===== src/rtl/count_cycle_sched_pkg.sv =====
// rtl/count_cycle_sched_pkg.sv - shared state encoding and constants for the frame-length scheduler
package count_cycle_sched_pkg;

   // Width of the counter's cnt_limit and of the frame beat counter
   localparam int CNT_W = 16;

   typedef enum logic [1:0] {
      ST_RST   = 2'd0,
      ST_RUN   = 2'd1,
      ST_DRAIN = 2'd2,
      ST_APPLY = 2'd3
   } sched_state_t;

   // All-ones value of the in-flight beat counter for a given width
   function automatic int unsigned outs_max(input int unsigned w);
      return (32'd1 << w) - 32'd1;
   endfunction

endpackage


===== src/rtl/count_cycle_sched.sv =====
// rtl/count_cycle_sched.sv - applies new frame lengths to a cycle counter only at drained frame boundaries
module count_cycle_sched
   import count_cycle_sched_pkg::*;
#(
   parameter int               DATA_WIDTH    = 32,
   parameter logic [CNT_W-1:0] DEFAULT_LIMIT = 16'd255,
   parameter int               RST_CYCLES    = 2,
   parameter int               OUTS_WIDTH    = 5
) (
   input  logic                  clk,
   input  logic                  sync_reset_n,
   input  logic                  cfg_tvalid,
   input  logic [CNT_W-1:0]      cfg_tdata,
   output logic                  cfg_tready,
   input  logic                  s_axis_tvalid,
   input  logic [DATA_WIDTH-1:0] s_axis_tdata,
   output logic                  s_axis_tready,
   output logic                  c_axis_tvalid,
   output logic [DATA_WIDTH-1:0] c_axis_tdata,
   input  logic                  c_axis_tready,
   output logic [CNT_W-1:0]      cnt_limit,
   output logic                  cnt_sync_reset,
   input  logic                  mon_tvalid,
   input  logic                  mon_tready,
   input  logic                  mon_final_cnt,
   output logic                  limit_applied,
   output logic                  busy,
   output logic                  mon_err
);

   localparam int                    RC_W     = (RST_CYCLES > 1) ? $clog2(RST_CYCLES) : 1;
   localparam logic [RC_W-1:0]       RC_INIT  = RC_W'(RST_CYCLES - 1);
   localparam logic [OUTS_WIDTH-1:0] OUTS_MAX = OUTS_WIDTH'(outs_max(OUTS_WIDTH));
   localparam logic [OUTS_WIDTH-1:0] OUTS_ONE = OUTS_WIDTH'(1);

   sched_state_t          state_q;
   logic [RC_W-1:0]       rst_cnt_q;
   logic [CNT_W-1:0]      cnt_limit_q;
   logic                  pending_q;
   logic [CNT_W-1:0]      pending_val_q;
   logic [CNT_W-1:0]      beat_cnt_q;
   logic                  limit_applied_q;
   logic                  mon_err_q;
   logic [OUTS_WIDTH-1:0] outs_q;
   logic [OUTS_WIDTH-1:0] outs_d;
   logic                  outs_err;
   logic                  final_err;
   logic                  run_en;
   logic                  accept;
   logic                  mon_hs;
   logic                  cfg_hs;

   // Zero-latency pass-through, open only in RUN and never while reset is asserted
   assign run_en        = (state_q == ST_RUN) & sync_reset_n;
   assign c_axis_tvalid = run_en & s_axis_tvalid;
   assign s_axis_tready = run_en & c_axis_tready;
   assign c_axis_tdata  = s_axis_tdata;
   assign accept        = c_axis_tvalid & c_axis_tready;
   assign mon_hs        = mon_tvalid & mon_tready;

   assign cfg_tready     = ~pending_q & (state_q != ST_RST) & sync_reset_n;
   assign cfg_hs         = cfg_tvalid & cfg_tready;
   assign cnt_sync_reset = ~sync_reset_n | (state_q == ST_RST) | (state_q == ST_APPLY);
   assign busy           = (state_q != ST_RUN);
   assign cnt_limit      = cnt_limit_q;
   assign limit_applied  = limit_applied_q;
   assign mon_err        = mon_err_q;

   // The beat leaving the counter while draining the last in-flight beat must close the frame
   assign final_err = (state_q == ST_DRAIN) & mon_hs & (outs_q == OUTS_ONE) & ~mon_final_cnt;

   // In-flight beat count between our accept and the counter output, saturating at both ends
   always_comb begin
      outs_d   = outs_q;
      outs_err = 1'b0;
      if (accept && !mon_hs) begin
         if (outs_q == OUTS_MAX) outs_err = 1'b1;
         else                    outs_d   = outs_q + OUTS_ONE;
      end else if (mon_hs && !accept) begin
         if (outs_q == '0) outs_err = 1'b1;
         else              outs_d   = outs_q - OUTS_ONE;
      end
   end

   // In-flight counter register and sticky monitor error
   always_ff @(posedge clk) begin
      if (!sync_reset_n) begin
         outs_q    <= '0;
         mon_err_q <= 1'b0;
      end else begin
         outs_q <= outs_d;
         if (outs_err || final_err) mon_err_q <= 1'b1;
      end
   end

   // Scheduler FSM: frame tracking, config staging and limit hand-over under counter reset
   always_ff @(posedge clk) begin
      if (!sync_reset_n) begin
         state_q         <= ST_RST;
         rst_cnt_q       <= RC_INIT;
         cnt_limit_q     <= DEFAULT_LIMIT;
         pending_q       <= 1'b0;
         pending_val_q   <= '0;
         beat_cnt_q      <= DEFAULT_LIMIT;
         limit_applied_q <= 1'b0;
      end else begin
         limit_applied_q <= 1'b0;
         if (cfg_hs) begin
            pending_q     <= 1'b1;
            pending_val_q <= cfg_tdata;
         end
         case (state_q)
            ST_RST: begin
               if (rst_cnt_q == '0) state_q   <= ST_RUN;
               else                 rst_cnt_q <= rst_cnt_q - 1'b1;
            end
            ST_RUN: begin
               if (accept) begin
                  if (beat_cnt_q == '0) begin
                     beat_cnt_q <= cnt_limit_q;
                     if (pending_q) state_q <= ST_DRAIN;
                  end else begin
                     beat_cnt_q <= beat_cnt_q - 1'b1;
                  end
               end
            end
            ST_DRAIN: begin
               if (outs_q == '0 && !accept) begin
                  state_q   <= ST_APPLY;
                  rst_cnt_q <= RC_INIT;
               end
            end
            ST_APPLY: begin
               // First APPLY cycle is recognised by the freshly loaded hold counter
               if (rst_cnt_q == RC_INIT) begin
                  cnt_limit_q <= pending_val_q;
                  pending_q   <= 1'b0;
               end
               if (rst_cnt_q == '0) begin
                  state_q         <= ST_RUN;
                  beat_cnt_q      <= (rst_cnt_q == RC_INIT) ? pending_val_q : cnt_limit_q;
                  limit_applied_q <= 1'b1;
               end else begin
                  rst_cnt_q <= rst_cnt_q - 1'b1;
               end
            end
            default: state_q <= ST_RST;
         endcase
      end
   end

endmodule


===== config.mk =====
export PLATFORM = ihp-sg13g2
export DESIGN_NAME = count_cycle_sched
export DESIGN_NICKNAME = d
export VERILOG_FILES = /design/src/rtl/count_cycle_sched_pkg.sv /design/src/rtl/count_cycle_sched.sv
export SDC_FILE = /design/constraint.sdc
export NUM_CORES = 1
export LEC_CHECK = 0
export ABC_CLOCK_PERIOD_IN_PS = 1700
export BUFFER_PORTS_ARGS = -buffer_cell sg13g2_buf_1
export CAP_MARGIN = 25
export CORE_UTILIZATION = 40
export CTS_CLUSTER_SIZE = 5
export DETAILED_ROUTE_END_ITERATION = 16
export GPL_TIMING_DRIVEN = 0
export SLEW_MARGIN = 10
export SYNTH_ARGS = -nofsm -noshare
export SYNTH_HDL_FRONTEND = slang
export SYNTH_SLANG_ARGS = --single-unit

===== constraint.sdc =====
create_clock -name clk -period 1.7 [get_ports clk]
set_input_delay 0.34 -clock clk [delete_from_list [all_inputs] [get_ports clk]]
set_output_delay 0.34 -clock clk [all_outputs]
set_load 0.01 [all_outputs]

==> impl_metrics.json, run 1 <==
{
  "cap_viol_max_count": 0,
  "grt.total_usage": 0.0742,
  "yosys-top-cells-area": "dfrbpq_1 47%, mux2_1 6.3%, nand2_1 5.2%, a21oi_1 5.2%, buf_1 4.8%",
  "die-area_um2": 25100,
  "grt_pass1_vias": 3178,
  "startpoint": "sync_reset_n",
  "cts_sinks": 59,
  "postCtsResizedCells": 4,
  "p_leak_nw": 480,
  "p_total_mw": 3.34,
  "grt_max_degree": 17,
  "swShare": 0.180,
  "tapCellCount": 0,
  "worstPathCellList": "buf_1 > buf_8 > buf_4 > buf_4 > buf_4 > buf_1 > buf_4 > o21ai_1 > buf_1",
  "violations": "max-fanout violations",
  "drive_gt1_frac": 0.0705,
  "postRouteAntennaNets": 0,
  "vias_per_cell": 5.58,
  "drtPass1Iterations": 4,
  "synth-main-ff-cell": "dfrbpq_1",
  "core_um2": 14900,
  "cpLargestDelayFamily": "buffers and inverters",
  "drt_iter0_markers": 328,
  "hp-class": "in2reg",
  "routedWlPerCell_um": 24.1,
  "tightest_slew_ns": 0.385,
  "hold_ws_ns": 0.228,
  "cp.depth": 9,
  "synth_top_area_share": 0.475,
  "io_pins": 111,
  "port_buffers": 78,
  "power_density_nw_per_um2": 437,
  "final-hold-violation-count": 0,
  "ys_seq_elements": 59,
  "cts_max_level": 4,
  "hold_path_depth": 3,
  "max_clock_freq_mhz": 625,
  "yosys.area.top_type": "dfrbpq_1",
  "finalCriticalPeriod_ns": 1.60,
  "detail_route.wirelength_um": 13600,
  "p_switching_uw": 603,
  "cp_data_arrival_time_ns": 1.26,
  "postCtsSetupRepairBufs": 0,
  "syn_avg_cell_area_um2": 15.5,
  "clock_skew_ns": 0.0109,
  "p_int_mw": 2.74,
  "gp_congestion": 0.492,
  "start_util": 0.410,
  "crit_top_cell": "buf_4",
  "overflow": 0,
  "cts_tree": "done",
  "drv_fanout": 1,
  "path_buf_inv": 8,
  "synth.most_common_cell": "dfrbpq_1",
  "drv_slew": 0,
  "worst_setup_path_end_kind": "output port",
  "drc": 0,
  "synth-seq-area-share": 0.475,
  "die_w_um": 158,
  "synth_commonest_cells": "59 x dfrbpq_1, 44 x nand2_1, 40 x buf_1",
  "vias": 3163,
  "clk_latency_ns": 0.34,
  "area_growth_syn_to_layout_pct": 25.8,
  "ctsHoldBuffers": 0,
  "max_slew_margin": 0.846,
  "cp.required_ns": 1.36,
  "num-nets-final": 620,
  "power_frac_clock": 0.337,
  "syn_inst": 392,
  "yosysWarnings": 1,
  "ir_drop_mv": 5.39,
  "num_antenna_cells": 0,
  "hpwlAfterDp_um": 11000,
  "cts_root_buffer": "buf_4",
  "finalCritPeriodShare": 0.942,
  "slowest_delay_ns": 0.13,
  "clock_path_buffers": 2,
  "setup-violations-final": 0,
  "hp-start": "cfg_tvalid",
  "rows": 32,
  "worst-path-max-fanout": 8,
  "rsz0062_at_grt": "false",
  "path_class": "in2out",
  "die_h_um": 158,
  "ys_types": 37,
  "seq_power_share": 0.575,
  "status": "finished with violations",
  "grt_pass1_wl_um": 20500,
  "ff2ff_path_depth": 7,
  "pwr-share-comb": 0.088,
  "antenna_found_initial": 0,
  "cts_made_buffers": 17,
  "startpoint_type": "primary input",
  "clk_pin_slew_ns": 0.03,
  "r2r-start": "beat_cnt_q[0]$_SDFFE_PN1P_",
  "mappedNetlistArea_um2": 6090,
  "cp_slowest_cell": "buf_4"
}
## metrics by stage
step / TNS [ns] / utilization / area [um2] / instances / setup slack, ns
finish: 0 / 0.515 / 7650 / 567 / 0.0993
global placement: -0.0668 / 0.476 / 7070 / 528 / -0.0600
CTS: 0 / 0.513 / 7630 / 567 / 0.0302
floorplan: 0 / - / 6510 / 450 / 0.349
detailed placement: -6.06 / 0.484 / 7200 / 545 / -0.385
global route: 0 / 0.515 / 7650 / 567 / 0.0175
## cell families after synthesis
group,share of synthesized area
AO/OA/AOI/OAI,0.117
XOR/XNOR,0.00477
buffers and inverters,0.0775
flip-flops,0.475
multiplexers,0.0626
other,0.00119
AND/OR/NAND/NOR,0.262
## cell usage in the layout (no fill, tap or decap), drive strengths merged
| cell type | Yosys | routed |
|---|---|---|
| nand4 | 6 | 6 |
| a21o | 5 | 5 |
| nor2b | 7 | 7 |
| buf | 48 | 160 |
| nand3 | 22 | 22 |
| or2 | 2 | 2 |
| a221oi | 4 | 4 |
| and4 | 1 | 1 |
| xor2 | 2 | 2 |
| and3 | 6 | 6 |
| o21ai | 25 | 25 |
| or3 | 4 | 4 |
| nor2 | 29 | 29 |
| nand2 | 46 | 46 |
| nor4 | 8 | 8 |
| nand2b | 6 | 6 |
| tiehi | 1 | 59 |
| and2 | 25 | 25 |
| a21oi | 36 | 36 |
| inv | 8 | 13 |
| or4 | 1 | 1 |
| nand3b | 2 | 2 |
| mux2 | 21 | 21 |
| nor3 | 14 | 14 |
| dlygate4sd1 | 1 | 1 |
| a22oi | 3 | 3 |
| dfrbpq | 59 | 59 |
## worst min-delay path: stages
cell and delay, ns:
buf_1 0.08, a21oi_1 0.07, nor3_1 0.03
## power by group through the flow
stage	registers [mW]	clock network (mW)	logic, mW
after floorplan	1.93	0	0.204
final	1.92	1.13	0.294
after global routing	1.93	1.22	0.330
after detailed placement	1.94	0	0.290
after CTS	1.92	1.15	0.292
after global placement	1.94	0	0.276
## layer usage
layer,track usage,wire (um),vias up,part of all wire
Metal2,0.189,7160,1396,0.52
Metal5,0,14,-,0.0010
Metal1,-,-,1662,-
Metal4,0.00238,594,5,0.044
Metal3,0.114,5870,100,0.43
## path summary, 6_finish.rpt
check                                to  slack [ns]
max                      cnt_sync_reset         0.1
min                pending_q$_SDFF_PN0_        0.23
max reg2reg  beat_cnt_q[8]$_SDFFE_PN0P_        0.17
min reg2reg  cnt_limit[15]$_SDFFE_PN0P_        0.30
## cell type report
class / count / area [um2]
Sequential cell: 59 / 2890
Clock buffer: 17 / 392
Inverter: 8 / 47.2
Tie cell: 59 / 428
Buffer: 49 / 425
Multi-Input combinational cell: 275 / 2730
Clock inverter: 5 / 27.2
Fill cell: 899 / 7210
Timing Repair Buffer: 95 / 711
## state kept, by name (all words and copies together) (netlist names)
| register | cells |
|---|---|
| pending_val_q | 16 |
| cnt_limit | 16 |
| outs_q | 5 |
| state_q | 2 |
| limit_applied | 1 |
| mon_err | 1 |
| pending_q | 1 |
| beat_cnt_q | 16 |
| rst_cnt_q | 1 |
No activity file was read; power rests on OpenSTA's default activity.
==> run 2, diff against run 1 <==
- ABC_AREA: not set -> 1
- PLACE_DENSITY: not set -> 0.65
==> impl_metrics.json, run 2 <==
{
  "rows": 31,
  "setup-violations-final": 16,
  "cap_viol_max_count": 0,
  "grt_pass1_wl_um": 20500,
  "clock_path_buffers": 2,
  "antenna_found_initial": 0,
  "yosys.area.top_type": "dfrbpq_1",
  "routedWlPerCell_um": 21.2,
  "synth.most_common_cell": "a21oi_1",
  "area_growth_syn_to_layout_pct": 33.4,
  "cts_sinks": 59,
  "synth_commonest_cells": "64 x a21oi_1, 59 x dfrbpq_1, 57 x inv_1",
  "finalCriticalPeriod_ns": 1.72,
  "cpLargestDelayFamily": "simple AND/OR/NAND/NOR gates",
  "mappedNetlistArea_um2": 5710,
  "grt_pass1_vias": 3115,
  "cp_slowest_cell": "dfrbpq_2",
  "drc": 0,
  "power_density_nw_per_um2": 561,
  "pwr-share-comb": 0.192,
  "ys_types": 26,
  "cts_made_buffers": 17,
  "vias_per_cell": 4.95,
  "die-area_um2": 23900,
  "synth-main-ff-cell": "dfrbpq_1",
  "num-nets-final": 652,
  "cp.required_ns": 1.90,
  "cp_data_arrival_time_ns": 1.93,
  "port_buffers": 77,
  "detail_route.wirelength_um": 12900,
  "fillers": 813,
  "clk_pin_slew_ns": 0.03,
  "seq_area_um2": 2900,
  "vias": 3016,
  "layout_common_cells": "167 x buf_1, 60 x inv_1, 60 x a21oi_1",
  "worst-path-max-fanout": 8,
  "synth-seq-area-share": 0.507,
  "cp.depth": 15,
  "hp-class": "in2reg",
  "dp_slack_ns": -0.799,
  "worst_setup_path_end_kind": "flop",
  "p_switching_mw": 1.03,
  "core_um2": 13900,
  "hpwlAfterDp_um": 10200,
  "cts_tree": "done",
  "clk_latency_ns": 0.33,
  "max_clock_freq_mhz": 581,
  "setup_slack_ns": -0.0223,
  "overflow": 0,
  "drv_slew": 0,
  "ys_seq_elements": 59,
  "violations": "max-fanout violations, negative setup slack",
  "die_h_um": 154,
  "multi_input_area_um2": 2170,
  "status": "finished with violations",
  "drtPass1Iterations": 4,
  "die_w_um": 154,
  "start_util": 0.409,
  "crit_top_cell": "nand4_1",
  "grt_max_degree": 17,
  "tapCellCount": 0,
  "power_frac_clock": 0.284,
  "hold_path_depth": 3,
  "io_pins": 111,
  "yosys-top-cells-area": "dfrbpq_1 51%, a21oi_1 10%, o21ai_1 8.6%, buf_1 5.9%, inv_1 5.4%",
  "p_int_mw": 3.24,
  "worstPathCellList": "nor2_2 > nand4_1 > nor3_2 > nand4_1 > buf_2 > nor3_2 > nand4_1 > buf_2 > nand2_2 > nand2_2 > buf_8 > buf_16 > buf_16 > o21ai_1 > a21oi_1",
  "seq_power_share": 0.524,
  "ff2ff_path_depth": 15,
  "gp_congestion": 0.514,
  "syn_inst": 401,
  "drive_gt1_frac": 0.0755,
  "startpoint_type": "flop",
  "clock_skew_ns": 0.00761,
  "drv_fanout": 1,
  "layout_commonest_cell": "buf_1",
  "hold_ws_ns": 0.203,
  "swShare": 0.241,
  "final-hold-violation-count": 0,
  "max_slew_margin": 0.886,
  "syn_avg_cell_area_um2": 14.2,
  "drt_iter0_markers": 131,
  "synth_top_area_share": 0.507,
  "cts_root_buffer": "buf_4",
  "cts_max_level": 4,
  "ir_drop_mv": 6.27,
  "fin_setup_tns_ns": -0.238,
  "yosysWarnings": 1,
  "p_leak_nw": 432,
  "num_antenna_cells": 0,
  "slowest_delay_ns": 0.18,
  "finalCritPeriodShare": 1.01,
  "path_buf_inv": 5,
  "tightest_slew_ns": 0.285,
  "grt.total_usage": 0.0760,
  "rsz0062_at_grt": "true",
  "postRouteAntennaNets": 0,
  "path_class": "reg2reg",
  "p_total_mw": 4.27
}
run 2: cell count changes after synthesis, moves of 5 or more:
cell / previous run / this run
and2_1: 25 / 2
mux2_1: 21 / 0
nor2_1: 28 / 17
buf_4: 6 / 0
a21oi_1: 35 / 64
nor3_1: 14 / 4
o21ai_1: 25 / 54
nor4_1: 7 / 2
buf_1: 40 / 46
inv_1: 6 / 57
run 2: logic make-up (layout without fill, tap and decap cells):
| logic type | after synthesis | after routing | synth area share |
|---|---|---|---|
| AO/OA/AOI/OAI | 122 | 122 | 0.196 |
| AND/OR/NAND/NOR | 106 | 106 | 0.157 |
| buffers and inverters | 105 | 255 | 0.118 |
| flip-flops | 59 | 59 | 0.507 |
| XOR/XNOR | 8 | 8 | 0.0203 |
| other | 1 | 59 | 0.00127 |
run 2: metrics by stage:
step | instances | util | area (um2)
after floorplan | 459 | - | 6130
after global placement | 536 | 0.479 | 6690
after detailed placement | 554 | 0.489 | 6820
after CTS | 604 | 0.542 | 7560
after global routing | 609 | 0.546 | 7610
final | 609 | 0.546 | 7610
run 2: worst paths after layout:
kind | startpoint | end | slack, ns
max | beat_cnt_q[0]$_SDFFE_PN1P_ | beat_cnt_q[14]$_SDFFE_PN0P_ | -0.02
min | sync_reset_n | beat_cnt_q[14]$_SDFFE_PN0P_ | 0.20
max reg2reg | beat_cnt_q[0]$_SDFFE_PN1P_ | beat_cnt_q[14]$_SDFFE_PN0P_ | -0.02
min reg2reg | pending_val_q[13]$_SDFFE_PN0P_ | cnt_limit[13]$_SDFFE_PN0P_ | 0.29
run 2: worst min-delay path, cell delays in order:
cell	delay, ns
buf_1	0.08
o21ai_1	0.05
a21oi_1	0.03
run 2: area by class of cell:
cell class / instances / area share
tie: 59 / 0.0563
timing repair buffer: 118 / 0.122
sequential: 59 / 0.380
clock buffer: 27 / 0.0610
inverter: 58 / 0.0427
buffer: 47 / 0.0498
clock inverter: 5 / 0.00358
multi-input combinational: 236 / 0.285
run 2: what timing repair did:
| action | 4_1_cts | 5_1_grt |
|---|---|---|
| setup buffers | 18 | 6 |
| endpoints found under the setup margin | 18 | 21 |
| hold buffers | 0 | 0 |
| resized for setup | 16 | 6 |
| pin swaps | 8 | 9 |
run 2: power groups by stage:
stage               Clock [mW]  Combinational [mW]  Sequential (mW)
finish                    1.21               0.820             2.24
global route              1.31               0.930             2.26
CTS                       1.24               0.798             2.24
detailed placement           0               0.733             2.25
global placement             0               0.689             2.25
floorplan                    0               0.488             2.24
run 2: per-layer routing:
metal / routed length [um] / vias up / track usage
Metal5: 0 / - / 0
Metal4: 412 / 0 / 0.00249
Metal3: 5390 / 72 / 0.114
Metal2: 7090 / 1270 / 0.197
Metal1: - / 1674 / -
==> run 3, diff against run 2 <==
- ABC_CLOCK_PERIOD_IN_PS: 1700 -> 1400
- PLACE_DENSITY: 0.65 -> 0.68
- clock period: 1.7 -> 1.4 ns (I/O delays scaled with it)
==> impl_metrics.json, run 3 (synthesis results as in run 2) <==
{
  "r2r-end": "beat_cnt_q[7]$_SDFFE_PN1P_",
  "detail_route.wirelength_um": 14100,
  "cts_tree": "done",
  "worst-path-max-fanout": 8,
  "cp_data_arrival_time_ns": 1.98,
  "vias_per_cell": 5.10,
  "startpoint": "beat_cnt_q[0]$_SDFFE_PN1P_",
  "io_pins": 111,
  "grt_max_degree": 17,
  "grt_pass1_vias": 3260,
  "die_w_um": 154,
  "cts_max_level": 4,
  "worstPathCellList": "nor2_2 > nand4_1 > buf_2 > nor3_2 > nand4_1 > buf_2 > nor3_2 > nand4_1 > nand2_2 > nand2_2 > buf_8 > buf_16 > buf_16 > nand3_1 > nand2_1 > nand2_1",
  "cts_sinks": 59,
  "cp_slowest_cell": "dfrbpq_2",
  "rsz0062_at_grt": "true",
  "finalCriticalPeriod_ns": 1.77,
  "hold_ws_ns": 0.128,
  "ir_drop_mv": 7.39,
  "tightest_slew_ns": 0.217,
  "slowest_delay_ns": 0.19,
  "cts_made_buffers": 17,
  "p_leak_nw": 412,
  "dpl.cell_count": 554,
  "rows": 31,
  "finalCritPeriodShare": 1.26,
  "final_area_um2": 8030,
  "vias": 3295,
  "layout_commonest_cell": "buf_1",
  "dp_slack_ns": -1.10,
  "die-area_um2": 23900,
  "crit_top_cell": "nand4_1",
  "startpoint_type": "flop",
  "layout_common_cells": "197 x buf_1, 59 x a21oi_1, 59 x tiehi",
  "power_density_nw_per_um2": 665,
  "port_buffers": 77,
  "drv_fanout": 1,
  "grt.total_usage": 0.0813,
  "path_class": "reg2reg",
  "drv_slew": 0,
  "clock_skew_ns": 0.00656,
  "clock_path_buffers": 2,
  "overflow": 0,
  "final-hold-violation-count": 0,
  "clk_pin_slew_ns": 0.03,
  "regToRegSetupSlack_ns": -0.37,
  "hpwlAfterDp_um": 10400,
  "antenna_found_initial": 0,
  "cp.required_ns": 1.61,
  "violations": "max-fanout violations, negative setup slack",
  "max_slew_margin": 0.913,
  "setup-violations-final": 18,
  "num-nets-final": 689,
  "drtPass1Iterations": 4,
  "metal4_length_um": 648,
  "gp_congestion": 0.518,
  "drive_gt1_frac": 0.113,
  "drc": 0,
  "hp-class": "in2reg",
  "r2r-start": "beat_cnt_q[0]$_SDFFE_PN1P_",
  "tapCellCount": 0,
  "p_total_mw": 5.34,
  "finalNonFillerCells": 646,
  "cap_viol_max_count": 0,
  "ff2ff_path_depth": 16,
  "max_clock_freq_mhz": 565,
  "routedWlPerCell_um": 21.8,
  "area_growth_syn_to_layout_pct": 40.8,
  "drt_iter0_markers": 188,
  "grt_pass1_wl_um": 21800,
  "wl_metal3_um": 5710,
  "num_antenna_cells": 0,
  "core_um2": 13900,
  "wl_metal2_um": 7710,
  "setup_slack_ns": -0.369,
  "critPathCapture": "beat_cnt_q[7]$_SDFFE_PN1P_",
  "cts_root_buffer": "buf_4",
  "worst_setup_path_end_kind": "flop",
  "clk_latency_ns": 0.33,
  "post_dp_cell_area_um2": 6820,
  "postRouteAntennaNets": 0,
  "status": "finished with violations",
  "start_util": 0.409,
  "die_h_um": 154
}
-- run 3: what timing repair did --
| action | CTS | global route |
|---|---|---|
| hold buffers | 0 | 0 |
| gates resized for setup | 30 | 27 |
| pin swaps | 14 | 27 |
| setup endpoints to repair | 24 | 31 |
| setup buffers | 66 | 18 |
-- run 3: worst max-delay path: cells and delay by family (launching register included) --
kind	cells	cell delay, ns
flip-flops	1	0.19
buffers and inverters	5	0.47
AND/OR/NAND/NOR	11	0.99
-- run 3: cell type report --
cell class / count / area [um2]
buffer: 47 / 381
clock buffer: 27 / 464
clock inverter: 5 / 27.2
fill: 781 / 5910
inverter: 58 / 339
multi-input combinational: 236 / 2230
sequential: 59 / 2900
tie: 59 / 428
timing repair buffer: 155 / 1270
-- run 3: how the worst min path moves through the flow --
stage | start | endpoint | slack, ns | cells after the start
3_3_place_gp | pending_val_q[7]$_SDFFE_PN0P_ | pending_val_q[7]$_SDFFE_PN0P_ | 0.28 | 2
2_1_floorplan | rst_cnt_q$_SDFFE_PN1P_ | limit_applied$_SDFF_PN0_ | 0.26 | 1
5_1_grt | cfg_tdata[2] | pending_val_q[2]$_SDFFE_PN0P_ | 0.12 | 3
4_1_cts | sync_reset_n | beat_cnt_q[14]$_SDFFE_PN0P_ | 0.13 | 3
6_report | sync_reset_n | beat_cnt_q[14]$_SDFFE_PN0P_ | 0.13 | 3
3_5_place_dp | pending_val_q[4]$_SDFFE_PN0P_ | pending_val_q[4]$_SDFFE_PN0P_ | 0.28 | 2
-- run 3: power by group --
| group | internal, mW | switching [mW] |
|---|---|---|
| clock | 0.950 | 0.539 |
| combinational | 0.471 | 0.658 |
| sequential | 2.60 | 0.126 |
| total | 4.02 | 1.32 |
-- run 3: routing by layer --
layer	share of wire	vias up	track usage
Metal4	0.046	2	0.00422
Metal5	0.0018	-	0
Metal1	-	1747	-
Metal3	0.41	107	0.115
Metal2	0.55	1439	0.218
-- run 3: metrics by stage --
stage / util / TNS (ns)
floorplan: - / -5.42
finish: 0.576 / -5.86
global route: 0.576 / -8.18
CTS: 0.565 / -5.10
global placement: 0.480 / -13.10
detailed placement: 0.489 / -20.70
